`src/rtl/seven_seg_scan_ctrl.sv`:
```
// Time-multiplexed scan controller for a common-anode 7-segment display.
// One shared registered decoder is fed a nibble per slot; each slot is a
// dark guard interval followed by the lit interval. New values are
// double-buffered and committed only at frame boundaries.
//
// state | meaning
// IDLE  | no value loaded yet since reset, display dark
// BLANK | guard time, all anodes dark, nibble for upcoming digit presented
// ON    | current digit lit (if enabled), nibble held stable
module seven_seg_scan_ctrl #(
    parameter int NUM_DIGITS     = 4,
    parameter int CLKS_PER_DIGIT = 25000,
    parameter int BLANK_CLKS     = 250
) (
    input  logic                    i_clk,
    input  logic                    i_rst_n,
    input  logic                    i_load,
    input  logic [4*NUM_DIGITS-1:0] i_value,
    input  logic [NUM_DIGITS-1:0]   i_digit_en,
    output logic [3:0]              o_nibble,
    output logic [NUM_DIGITS-1:0]   o_anode_n,
    output logic                    o_frame_done,
    output logic                    o_pending
);

    localparam int MAX_CLKS = (BLANK_CLKS > CLKS_PER_DIGIT) ? BLANK_CLKS : CLKS_PER_DIGIT;
    localparam int CNT_W    = $clog2(MAX_CLKS);
    localparam int IDX_W    = $clog2(NUM_DIGITS);
    localparam int VAL_W    = 4 * NUM_DIGITS;

    localparam logic [CNT_W-1:0] BLANK_LOAD = CNT_W'(BLANK_CLKS - 1);
    localparam logic [CNT_W-1:0] ON_LOAD    = CNT_W'(CLKS_PER_DIGIT - 1);
    localparam logic [IDX_W-1:0] IDX_LAST   = IDX_W'(NUM_DIGITS - 1);

    typedef enum logic [1:0] {
        IDLE  = 2'd0,
        BLANK = 2'd1,
        ON    = 2'd2
    } state_t;

    state_t                  state_q;
    logic [CNT_W-1:0]        cnt_q;
    logic [IDX_W-1:0]        idx_q;
    logic [VAL_W-1:0]        act_val_q;
    logic [NUM_DIGITS-1:0]   act_en_q;
    logic [VAL_W-1:0]        shd_val_q;
    logic [NUM_DIGITS-1:0]   shd_en_q;
    logic                    pending_q;
    logic [3:0]              nibble_q;
    logic [NUM_DIGITS-1:0]   anode_n_q;
    logic                    frame_done_q;

    logic                    last_cnt;
    logic                    boundary;
    logic [IDX_W-1:0]        idx_d;
    logic [VAL_W-1:0]        act_val_d;
    logic [NUM_DIGITS-1:0]   act_en_d;
    logic [3:0]              nibble_d;

    function automatic logic [3:0] pick_nibble(input logic [VAL_W-1:0] v,
                                               input logic [IDX_W-1:0] k);
        logic [3:0] n;
        n = 4'h0;
        for (int i = 0; i < NUM_DIGITS; i++) begin
            if (k == IDX_W'(i)) n = v[4*i +: 4];
        end
        return n;
    endfunction

    // Only one anode may ever be low; a disabled digit stays dark.
    function automatic logic [NUM_DIGITS-1:0] anode_for(input logic [IDX_W-1:0] k,
                                                        input logic [NUM_DIGITS-1:0] en);
        logic [NUM_DIGITS-1:0] a;
        a = '1;
        for (int i = 0; i < NUM_DIGITS; i++) begin
            if (k == IDX_W'(i) && en[i]) a[i] = 1'b0;
        end
        return a;
    endfunction

    // Next digit index and the data digit 0 of the next frame will use.
    always_comb begin
        last_cnt  = (cnt_q == '0);
        boundary  = (state_q == ON) && last_cnt && (idx_q == IDX_LAST);
        idx_d     = (idx_q == IDX_LAST) ? '0 : idx_q + 1'b1;
        act_val_d = act_val_q;
        act_en_d  = act_en_q;
        if (boundary && i_load) begin
            act_val_d = i_value;
            act_en_d  = i_digit_en;
        end else if (boundary && pending_q) begin
            act_val_d = shd_val_q;
            act_en_d  = shd_en_q;
        end
        nibble_d = pick_nibble(act_val_d, idx_d);
    end

    // Scan FSM with slot timer, double buffer and registered outputs.
    always_ff @(posedge i_clk or negedge i_rst_n) begin
        if (!i_rst_n) begin
            state_q      <= IDLE;
            cnt_q        <= '0;
            idx_q        <= '0;
            act_val_q    <= '0;
            act_en_q     <= '0;
            shd_val_q    <= '0;
            shd_en_q     <= '0;
            pending_q    <= 1'b0;
            nibble_q     <= 4'h0;
            anode_n_q    <= '1;
            frame_done_q <= 1'b0;
        end else begin
            frame_done_q <= 1'b0;
            case (state_q)
                IDLE: begin
                    anode_n_q <= '1;
                    if (i_load) begin
                        act_val_q <= i_value;
                        act_en_q  <= i_digit_en;
                        idx_q     <= '0;
                        nibble_q  <= i_value[3:0];
                        cnt_q     <= BLANK_LOAD;
                        state_q   <= BLANK;
                    end
                end
                BLANK: begin
                    if (last_cnt) begin
                        anode_n_q <= anode_for(idx_q, act_en_q);
                        cnt_q     <= ON_LOAD;
                        state_q   <= ON;
                    end else begin
                        cnt_q <= cnt_q - 1'b1;
                    end
                end
                ON: begin
                    if (last_cnt) begin
                        anode_n_q <= '1;
                        idx_q     <= idx_d;
                        nibble_q  <= nibble_d;
                        act_val_q <= act_val_d;
                        act_en_q  <= act_en_d;
                        cnt_q     <= BLANK_LOAD;
                        state_q   <= BLANK;
                        if (boundary) begin
                            frame_done_q <= 1'b1;
                            pending_q    <= 1'b0;
                        end
                    end else begin
                        cnt_q <= cnt_q - 1'b1;
                    end
                end
                default: begin
                    anode_n_q <= '1;
                    state_q   <= IDLE;
                end
            endcase
            // Loads while scanning park in the shadow; latest one wins.
            if (i_load && (state_q != IDLE) && !boundary) begin
                shd_val_q <= i_value;
                shd_en_q  <= i_digit_en;
                pending_q <= 1'b1;
            end
        end
    end

    assign o_nibble     = nibble_q;
    assign o_anode_n    = anode_n_q;
    assign o_frame_done = frame_done_q;
    assign o_pending    = pending_q;

endmodule
```
`config.mk`:
```
export PLATFORM = ihp-sg13g2
export DESIGN_NAME = seven_seg_scan_ctrl
export DESIGN_NICKNAME = d
export VERILOG_FILES = /design/src/rtl/seven_seg_scan_ctrl.sv
export SDC_FILE = /design/constraint.sdc
export NUM_CORES = 1
export LEC_CHECK = 0
export BUFFER_PORTS_ARGS = -buffer_cell sg13g2_buf_4
export CAP_MARGIN = 20
export CORE_ASPECT_RATIO = 1.75
export CORE_MARGIN = 20
export CORE_UTILIZATION = 45
export CTS_BUF_LIST = sg13g2_buf_8 sg13g2_buf_16
export DETAILED_ROUTE_END_ITERATION = 6
export GPL_TIMING_DRIVEN = 0
export SLEW_MARGIN = 5
export SYNTH_ARGS = -nofsm -noshare
export SYNTH_HDL_FRONTEND = slang
export SYNTH_SLANG_ARGS = --single-unit
```
`constraint.sdc`:
```
create_clock -name i_clk -period 2.2 [get_ports i_clk]
set_input_delay 0.44 -clock i_clk [delete_from_list [all_inputs] [get_ports i_clk]]
set_output_delay 0.44 -clock i_clk [all_outputs]
set_load 0.05 [all_outputs]
```
==> impl_metrics.tcl, run 1 <==
set metrics [dict create \
    drv_fanout 1 \
    syn-num-nets 433 \
    rows 42 \
    peakVddDrop_mv 6.76 \
    outcome "finished with violations" \
    area_growth_pct 22.8 \
    cts_tree "built" \
    reg2reg_from "cnt_q[0]$_DFFE_PN0P_" \
    crit_path_end_kind "register" \
    final_cell_area_um2 8330 \
    crit_required_ns 2.37 \
    synth_common_cells "dfrbpq_1, o21ai_1, inv_1" \
    gp_congestion 0.494 \
    initial_core_util_pct 46.1 \
    synth_top_area_cell "dfrbpq_1" \
    violations "fanout limit" \
    rsz0062_at_grt "no" \
    num_tap_cells 0 \
    min_from "o_anode_n[1]$_DFFE_PN1P_" \
    maxCapViolCount 0 \
    yosysWarningCount 1 \
    clk_pin_slew_ns 0.03 \
    drt_iter0_drc 306 \
    finalNonFillerCells 507 \
    antenna_left 0 \
    hp-class "reg2reg" \
    slew_headroom_pct 86.8 \
    synth_most_common_cell "dfrbpq_1" \
    slew_violations 0 \
    place_area_um2 7500 \
    core_um2 14700 \
    final_nets 521 \
    avgSynthCellArea_um2 16.6 \
    vias 3446 \
    synth.area.top_cells "dfrbpq_1, o21ai_1, mux2_1" \
    drc 0 \
    fin_crit_ns 1.99 \
    routedWlPerCell_um 30.0 \
    cts.repair.resized 0 \
    netlist.area_leader.share_pct 49.8 \
    cts_buffer_depth 2 \
    hpwl_um 11900 \
    drive_gt1_share_pct 13.4 \
    via_per_inst 6.80 \
    ctsHoldBuffers 0 \
    h-tree-depth 4 \
    finalPower_w 0.00399 \
    groute.usage.overall_pct 8.08 \
    cts-root-buf "buf_8" \
    synth.distinct_cells 31 \
    gr-total-overflow 0 \
    num_antenna_cells 0 \
    grt_max_degree 17 \
    startpoint_type "register" \
    startpoint "cnt_q[0]$_DFFE_PN0P_" \
    fmax_mhz 502 \
    syn_inst 410 \
    dpl.cell_count 476 \
    synth_seq_cells 69 \
    crit_type "reg2reg" \
    drt-pass1-iter-count 4 \
    io_pins 33 \
    dieArea_um2 26900 \
    cp_max_fo 8 \
    grt_first_pass_wirelength_um 23400 \
    leakage_nw 453 \
    cts_made_buffers 17 \
    grt_pass1_vias 3332 \
    portBuffers 32 \
    tightest_slew_ns 0.332 \
    die_h_um 202 \
    clk_latency_ns 0.30 \
    skew_ns 0.00682 \
    cts_sinks 69 \
    post-cts-setup-buffers 0 \
    hold_violations 0 \
    period_share_pct 90.6 \
    crit_arrival_ns 2.16 \
    mappedNetlistArea_um2 6790 \
    antenna_found_initial 0 \
    powerDensity_nw_per_um2 479 \
    die_w_um 133 \
    tns_ns 0 \
    ys_seq_area_share_pct 49.8 \
    synth_ff_type "dfrbpq_1" \
    setup_viol 0 \
    wl_um 15200 \
]
==> area by class of cell <==
| class | count | area (µm²) |
|---|---|---|
| Timing Repair Buffer | 69 | 735 |
| Clock buffer | 17 | 749 |
| Sequential cell | 69 | 3380 |
| Buffer | 24 | 283 |
| Inverter | 35 | 191 |
| Multi-Input combinational cell | 282 | 2930 |
| Clock inverter | 11 | 59.9 |
| Fill cell | 814 | 6380 |
==> through the flow <==
step | setup WS (ns) | hold WS (ns) | util [%]
after floorplan | 0.799 | 0.262 | -
after global placement | 0.286 | 0.275 | 49.3
after detailed placement | 0.112 | 0.281 | 51.0
after CTS | 0.0760 | 0.289 | 56.5
after global routing | 0.0817 | 0.309 | 56.6
final | 0.207 | 0.285 | 56.6
==> metal layers <==
| metal | share of wire, % | up-vias | wire length [µm] | global-route usage [%] |
|---|---|---|---|---|
| Metal1 | - | 1682 | - | - |
| Metal2 | 60 | 1641 | 9120 | 23.9 |
| Metal3 | 36 | 123 | 5420 | 9.96 |
| Metal4 | 4.4 | 0 | 672 | 0.138 |
| Metal5 | 0 | - | 0 | 0 |
==> kinds of logic (layout without fill, tap and decap cells) <==
kind of cell,Yosys count,in the layout,synth area share (%)
muxes,27,27,7.22
and+or+nand+nor,139,139,18.8
DFF,69,69,49.8
AOI/OAI and AO/OA,113,113,16.5
buffers and inverters,59,156,6.98
xor gates and xnor gates,3,3,0.642
==> critical path: stages (launching register included) <==
cell      delay (ns)
dfrbpq_1        0.26
nor4_2          0.24
nand3_1         0.26
buf_4           0.15
buf_1           0.17
nor3_2          0.15
buf_2           0.13
mux2_1          0.16
a221oi_1        0.27
o21ai_1         0.09
==> layout by cell type, fill, tap and decap left out, types with 2 or more instances in the layout <==
master,instances
a21o_1,6
a21oi_1,14
a221oi_1,3
a22oi_1,33
and2_1,10
and3_1,2
buf_1,49
buf_16,16
buf_2,4
buf_4,35
buf_8,6
dfrbpq_1,69
inv_1,46
mux2_1,27
nand2_1,27
nand2b_1,7
nand3_1,6
nand3b_1,3
nand4_1,4
nor2_1,24
nor2_2,2
nor2b_1,7
nor3_1,7
nor4_1,7
nor4_2,3
o21ai_1,57
or2_1,24
or3_1,2
or4_1,2
xnor2_1,3
==> power breakdown <==
group / total, W / switching (W) / internal (W)
registers: 0.00200 / 0.000104 / 0.00190
logic: 0.000430 / 0.000232 / 0.000197
clock network: 0.00155 / 0.000451 / 0.00110
==> worst paths after layout <==
path                                       endpoint  slack, ns  depth (start not counted)
setup reg to reg            o_nibble[2]$_DFFE_PN0P_       0.21                          9
setup / recovery            o_nibble[2]$_DFFE_PN0P_       0.21                          9
hold reg to reg            o_anode_n[1]$_DFFE_PN1P_       0.28                          2
max in group asynchronous  shd_val_q[9]$_DFFE_PN0P_       1.12                          4
hold / removal             o_anode_n[1]$_DFFE_PN1P_       0.28                          2
min in group asynchronous  shd_val_q[4]$_DFFE_PN0P_       0.51                          2
==> state kept, by name, summed over array words and instances, names as in the netlist <==
name          flops
act_en_q          4
o_nibble          4
act_val_q        16
state_q           2
shd_val_q        16
cnt_q            15
shd_en_q          4
o_anode_n         4
o_pending         1
o_frame_done      1
idx_q             2
(Power assumes the default switching activity.)
==> inputs of run 2 (changes only) <==
--- a/config.mk
+++ b/config.mk
@@ -5,6 +5,7 @@
 export SDC_FILE = /design/constraint.sdc
 export NUM_CORES = 1
 export LEC_CHECK = 0
+export ABC_AREA = 1
 export BUFFER_PORTS_ARGS = -buffer_cell sg13g2_buf_4
 export CAP_MARGIN = 20
 export CORE_ASPECT_RATIO = 1.75
==> run 2 against run 1 <==
  * The run still ends with fanout limit unresolved
  * Largest cell class unchanged
  * Cell count grew 4.5%
  * Sequential cell count stayed put
  * Fmax decreased by 1.1%
  * Synthesized cell count increased by 6.1%
  * Critical path type unchanged
  * Clock-buffer cell count unchanged
  * Clock power barely moved
==> impl_metrics.tcl, run 2 <==
set metrics [dict create \
    outcome "finished with violations" \
    violations "fanout limit" \
    hpwl_um 10500 \
    antenna_found_initial 0 \
    place_ws_ns -0.242 \
    crit_type "reg2reg" \
    drt_iter0_drc 178 \
    r2r_end "o_nibble[3]$_DFFE_PN0P_" \
    synth_seq_cells 69 \
    hold_violations 0 \
    cp_max_fo 8 \
    fill_cells 745 \
    synth_common_cells "nand2_1, inv_1, dfrbpq_1" \
    rows 40 \
    tightest_slew_ns 0.396 \
    cts-root-buf "buf_8" \
    reg2reg_from "cnt_q[0]$_DFFE_PN0P_" \
    synth_most_common_cell "nand2_1" \
    h-tree-depth 4 \
    mappedNetlistArea_um2 6360 \
    skew_ns 0.00672 \
    netlist.area_leader.share_pct 53.1 \
    syn_inst 435 \
    io_pins 33 \
    clk_pin_slew_ns 0.03 \
    hp-class "reg2reg" \
    synth.area.top_cells "dfrbpq_1, nand2_1, inv_1" \
    wl_um 13600 \
    cts_buffer_depth 2 \
    avgSynthCellArea_um2 14.6 \
    drive_gt1_share_pct 13.2 \
    dieArea_um2 25600 \
    area_growth_pct 24.5 \
    cts_tree "built" \
    layout_commonest_cell "inv_1" \
    peakVddDrop_mv 3.53 \
    via_per_inst 6.13 \
    drt-pass1-iter-count 4 \
    die_h_um 197 \
    fmax_mhz 496 \
    reg.largest.list "act_val_q (16), shd_val_q (16), cnt_q (15)" \
    gr-total-overflow 0 \
    place_area_um2 7040 \
    syn-num-nets 458 \
    slew_violations 0 \
    grt_first_pass_wirelength_um 21200 \
    leakage_nw 396 \
    min_delay_path_depth 2 \
    routedWlPerCell_um 25.7 \
    vias 3249 \
    startpoint_type "register" \
    portBuffers 32 \
    crit_path_end_kind "register" \
    drv_fanout 1 \
    cpMostUsedCell "nand3_1" \
    grt_max_degree 17 \
    final_cell_area_um2 7920 \
    r2r_slack_ns 0.18 \
    crit_path_max_incr_delay_ns 0.19 \
    crit_arrival_ns 2.19 \
    min_from "shd_val_q[2]$_DFFE_PN0P_" \
    initial_core_util_pct 47.1 \
    cts_sinks 69 \
    clk_latency_ns 0.30 \
    synth.distinct_cells 24 \
    period_share_pct 91.6 \
    final_nets 544 \
    synth_ff_type "dfrbpq_1" \
    crit_required_ns 2.38 \
    rsz0062_at_grt "no" \
    ys_seq_area_share_pct 53.1 \
    fin_crit_ns 2.02 \
    num_tap_cells 0 \
    slowest_stage "dfrbpq_1" \
    maxCapViolCount 0 \
    fin_ws_ns 0.184 \
    setup_viol 0 \
    synth_top_area_cell "dfrbpq_1" \
    powerDensity_nw_per_um2 424 \
    cts_made_buffers 17 \
    yosysWarningCount 1 \
    crit_family "simple AND/OR/NAND/NOR gates" \
    groute.usage.overall_pct 7.67 \
    core_um2 13500 \
    layout_common_cells "inv_1, nand2_1, dfrbpq_1" \
    path_cells "nor2_2, nand4_1, nor3_2, nand3_1, buf_4, nor3_2, buf_2, buf_1, buf_2, nand3_1, nand3_1, nand3_1, nand2_1, a21oi_1" \
    grt_pass1_vias 3159 \
    ctsHoldBuffers 0 \
    num_antenna_cells 0 \
    slew_headroom_pct 84.2 \
    hold_end "shd_val_q[2]$_DFFE_PN0P_" \
    die_w_um 130 \
    antenna_left 0 \
    worstRegToRegCells 14 \
    worstPathBufferInverterCount 4 \
    drc 0 \
    gp_congestion 0.486 \
]
==> run 2: cell types whose count changed in the layout (fill, tap and decap cells not counted), sizes merged, moves of 14 or more <==
cell | previous run | this run
or2 | 24 | 0
o21ai | 57 | 38
nand2 | 28 | 77
a22oi | 33 | 19
mux2 | 27 | 1
inv | 46 | 84
nand3 | 6 | 43
a21oi | 14 | 41
==> run 2: cell type report <==
| class | instances | area, µm² | share of cell area (%) |
|---|---|---|---|
| repair buffers | 67 | 744 | 9.39 |
| flip-flops and latches | 69 | 3380 | 42.7 |
| clock buffers | 17 | 749 | 9.46 |
| inverters | 73 | 399 | 5.04 |
| plain buffers | 16 | 127 | 1.60 |
| clock inverters | 11 | 59.9 | 0.756 |
| multi-input cells | 277 | 2460 | 31.1 |
==> run 2: per-layer routing <==
metal / share of wire [%] / track usage [%] / routed length, µm
Metal5: 0 / 0 / 0
Metal2: 58 / 22.7 / 7820
Metal4: 6.0 / 0 / 817
Metal3: 36 / 9.82 / 4960
==> run 2: cell families after synthesis <==
| family | count (synthesis) | synth area share [%] |
|---|---|---|
| AOI/OAI and AO/OA | 102 | 15.4 |
| buffers and inverters | 89 | 8.27 |
| muxes | 1 | 0.285 |
| xor gates and xnor gates | 4 | 0.913 |
| DFF | 69 | 53.1 |
| and+or+nand+nor | 170 | 22.0 |
==> run 2: where the power goes <==
part / internal [W] / total [W] / switching, W
Combinational: 0.0000448 / 0.000102 / 0.0000576
Clock: 0.00110 / 0.00155 / 0.000447
Sequential: 0.00170 / 0.00171 / 0.0000113
Total: 0.00284 / 0.00336 / 0.000516
==> run 2: metrics by stage <==
stage	hold slack [ns]	total power, W	utilization, %	cells	TNS (ns)
finish	0.290	0.00336	58.7	530	0
detailed placement	0.282	0.00182	52.1	496	-4.02
CTS	0.290	0.00339	58.4	527	0
floorplan	0.266	0.00176	-	435	0
global route	0.298	0.00345	58.7	530	0
global placement	0.277	0.00181	50.6	467	-0.00992
==> run 2: timing repair <==
item,CTS,global route
cloned,0,0
resized for setup,1,8
endpoints found under the setup margin,26,24
setup buffers,3,3
endpoints found under the hold margin,0,0
pin swaps,2,1
==> run 2: worst register-to-register path, stage by stage, from the launching register on <==
cell	delay, ns
dfrbpq_1	0.19
nor2_2	0.09
nand4_1	0.16
nor3_2	0.18
nand3_1	0.12
buf_4	0.10
nor3_2	0.15
buf_2	0.15
buf_1	0.11
buf_2	0.16
nand3_1	0.15
nand3_1	0.13
nand3_1	0.11
nand2_1	0.05
a21oi_1	0.06
==> run 2: worst max path at each step <==
stage,from,to,cells after the start
after floorplan,cnt_q[0]$_DFFE_PN0P_,o_nibble[3]$_DFFE_PN0P_,12
after global placement,cnt_q[0]$_DFFE_PN0P_,o_nibble[0]$_DFFE_PN0P_,12
after detailed placement,cnt_q[0]$_DFFE_PN0P_,o_nibble[3]$_DFFE_PN0P_,14
after CTS,cnt_q[0]$_DFFE_PN0P_,o_nibble[3]$_DFFE_PN0P_,15
after global routing,cnt_q[0]$_DFFE_PN0P_,o_nibble[3]$_DFFE_PN0P_,14
final,cnt_q[0]$_DFFE_PN0P_,o_nibble[3]$_DFFE_PN0P_,14
==> inputs of run 3 (changes only) <==
--- a/config.mk
+++ b/config.mk
@@ -8,12 +8,15 @@
 export ABC_AREA = 1
 export BUFFER_PORTS_ARGS = -buffer_cell sg13g2_buf_4
 export CAP_MARGIN = 20
+export CELL_PAD_IN_SITES_DETAIL_PLACEMENT = 1
+export CELL_PAD_IN_SITES_GLOBAL_PLACEMENT = 1
 export CORE_ASPECT_RATIO = 1.75
 export CORE_MARGIN = 20
 export CORE_UTILIZATION = 45
 export CTS_BUF_LIST = sg13g2_buf_8 sg13g2_buf_16
 export DETAILED_ROUTE_END_ITERATION = 6
 export GPL_TIMING_DRIVEN = 0
+export PLACE_DENSITY_LB_ADDON = 0.1
 export SLEW_MARGIN = 5
 export SYNTH_ARGS = -nofsm -noshare
 export SYNTH_HDL_FRONTEND = slang
==> run 3 against run 2 <==
  * Non-clock buffer count unchanged
  * Fmax decreased by 2.1%
  * Combinational power about the same
  * Critical path depth unchanged
  * Critical path type unchanged
  * Global-route usage increased by 0.81 points
  * Critical endpoint is now o_nibble[2]$_DFFE_PN0P_
  * Die area unchanged
  * Clock-buffer cell count unchanged
  * Hold slack improved by 0.0010 ns
  * Sequential power about the same
  * Power increased by 0.29%
  * The flow still finishes with violations (fanout limit)
  * Highest routed layer is now Metal5
  * Wire length increased by 11%
  * Final area about the same
==> impl_metrics.tcl, run 3 (synthesis results as in run 2) <==
set metrics [dict create \
    portBuffers 32 \
    area_growth_pct 24.6 \
    reg2reg_from "cnt_q[0]$_DFFE_PN0P_" \
    drv_fanout 1 \
    antenna_left 0 \
    gp_congestion 0.491 \
    skew_ns 0.00539 \
    pwr-share-clk_pct 46.2 \
    fill_cells 930 \
    p_switching_w 0.000525 \
    crit_arrival_ns 2.24 \
    internal-power_w 0.00284 \
    grt_max_degree 17 \
    fin_crit_ns 2.06 \
    hold_violations 0 \
    violations "fanout limit" \
    clk_pin_slew_ns 0.03 \
    num_tap_cells 0 \
    peakVddDrop_mv 3.16 \
    setup_viol 0 \
    cts_tree "built" \
    min_from "shd_val_q[9]$_DFFE_PN0P_" \
    grt_first_pass_wirelength_um 23500 \
    outcome "finished with violations" \
    groute.usage.overall_pct 8.48 \
    hpwl_um 11600 \
    combPwrFrac_pct 3.1 \
    maxCapViolCount 0 \
    crit_path_end_kind "register" \
    clk_latency_ns 0.30 \
    die_w_um 130 \
    drt-pass1-iter-count 4 \
    holdWs_ns 0.291 \
    num_antenna_cells 0 \
    tightest_slew_ns 0.365 \
    crit_type "reg2reg" \
    seq_power_share_pct 50.7 \
    switching_share_pct 15.6 \
    wl_um 15100 \
    cts-root-buf "buf_8" \
    finalPower_w 0.00337 \
    rsz0062_at_grt "no" \
    hold_end "shd_val_q[9]$_DFFE_PN0P_" \
    core_um2 13500 \
    final_cell_area_um2 7930 \
    reg.largest.list "act_val_q (16), shd_val_q (16), cnt_q (15)" \
    cts_made_buffers 17 \
    gr-total-overflow 0 \
    layout_commonest_cell "inv_1" \
    min_delay_path_depth 2 \
    dieArea_um2 25600 \
    startpoint_type "register" \
    final-seq-area_um2 3380 \
    r2r_slack_ns 0.14 \
    h-tree-depth 4 \
    drive_gt1_share_pct 13.6 \
    worstRegToRegCells 14 \
    place_ws_ns -0.379 \
    cp_max_fo 8 \
    hp-class "reg2reg" \
    fin_ws_ns 0.141 \
    slew_violations 0 \
    r2r_end "o_nibble[2]$_DFFE_PN0P_" \
    vias 3351 \
    fin_util_pct 58.8 \
    grt_pass1_vias 3441 \
    period_share_pct 93.6 \
    crit_required_ns 2.38 \
    die_h_um 197 \
    cts_sinks 69 \
    drc 0 \
    initial_core_util_pct 47.1 \
    cts_buffer_depth 2 \
    rows 40 \
    io_pins 33 \
    multi_input_area_um2 2470 \
    via_per_inst 6.32 \
    final_nets 544 \
    place_area_um2 7040 \
    routedWlPerCell_um 28.6 \
    leakage_nw 346 \
    powerDensity_nw_per_um2 425 \
    ctsHoldBuffers 0 \
    layout_common_cells "inv_1, nand2_1, dfrbpq_1" \
    fmax_mhz 486 \
    slew_headroom_pct 85.4 \
    drt_iter0_drc 267 \
    antenna_found_initial 0 \
]
-- run 3: critical path: stages (launching register included) --
cell	delay, ns
dfrbpq_1	0.18
nor2_2	0.09
nand4_1	0.16
nor3_2	0.15
nand3_1	0.11
buf_4	0.10
nor3_2	0.16
buf_2	0.14
buf_1	0.14
buf_2	0.18
nand3_1	0.15
nand3_1	0.14
nand3_1	0.12
nand2_1	0.06
a21oi_1	0.06
-- run 3: routing by layer --
metal	track usage [%]	routed length [µm]	part of all wire (%)
Metal4	0.463	1020	6.7
Metal2	24.7	8680	57
Metal5	0	2	0.013
Metal3	10.8	5440	36
-- run 3: worst max-delay path by stage --
stage	slack, ns	depth (start not counted)	from	end
floorplan	0.59	12	cnt_q[0]$_DFFE_PN0P_	o_nibble[3]$_DFFE_PN0P_
global placement	-0.1	12	cnt_q[0]$_DFFE_PN0P_	o_nibble[2]$_DFFE_PN0P_
detailed placement	-0.38	14	cnt_q[0]$_DFFE_PN0P_	o_nibble[2]$_DFFE_PN0P_
CTS	0.002	15	cnt_q[0]$_DFFE_PN0P_	o_nibble[2]$_DFFE_PN0P_
global route	0.006	14	cnt_q[1]$_DFFE_PN0P_	o_nibble[2]$_DFFE_PN0P_
finish	0.14	14	cnt_q[0]$_DFFE_PN0P_	o_nibble[2]$_DFFE_PN0P_
-- run 3: layout make-up --
class	instances	share of cell area, %
Timing Repair Buffer	67	9.38
Multi-Input combinational cell	277	31.2
Sequential cell	69	42.6
Inverter	73	5.03
Clock inverter	11	0.755
Clock buffer	17	9.45
Buffer	16	1.60
-- run 3: power by group through the flow --
stage	registers, W	clock network (W)	logic (W)
global route	0.00171	0.00163	0.000117
floorplan	0.00172	0	0.0000425
CTS	0.00171	0.00157	0.000105
finish	0.00171	0.00156	0.000104
global placement	0.00172	0	0.0000923
detailed placement	0.00172	0	0.000104
-- run 3: metrics by stage --
step,std cells,setup TNS (ns)
finish,530,0
floorplan,435,0
global placement,467,-0.210
CTS,529,0
global route,530,0
detailed placement,496,-8.05
-- run 3: timing repair --
action                                  in CTS  in global routing
resized for setup                            4                  7
setup buffers                                5                  1
pin swaps                                    3                  2
endpoints found under the setup margin      36                 16
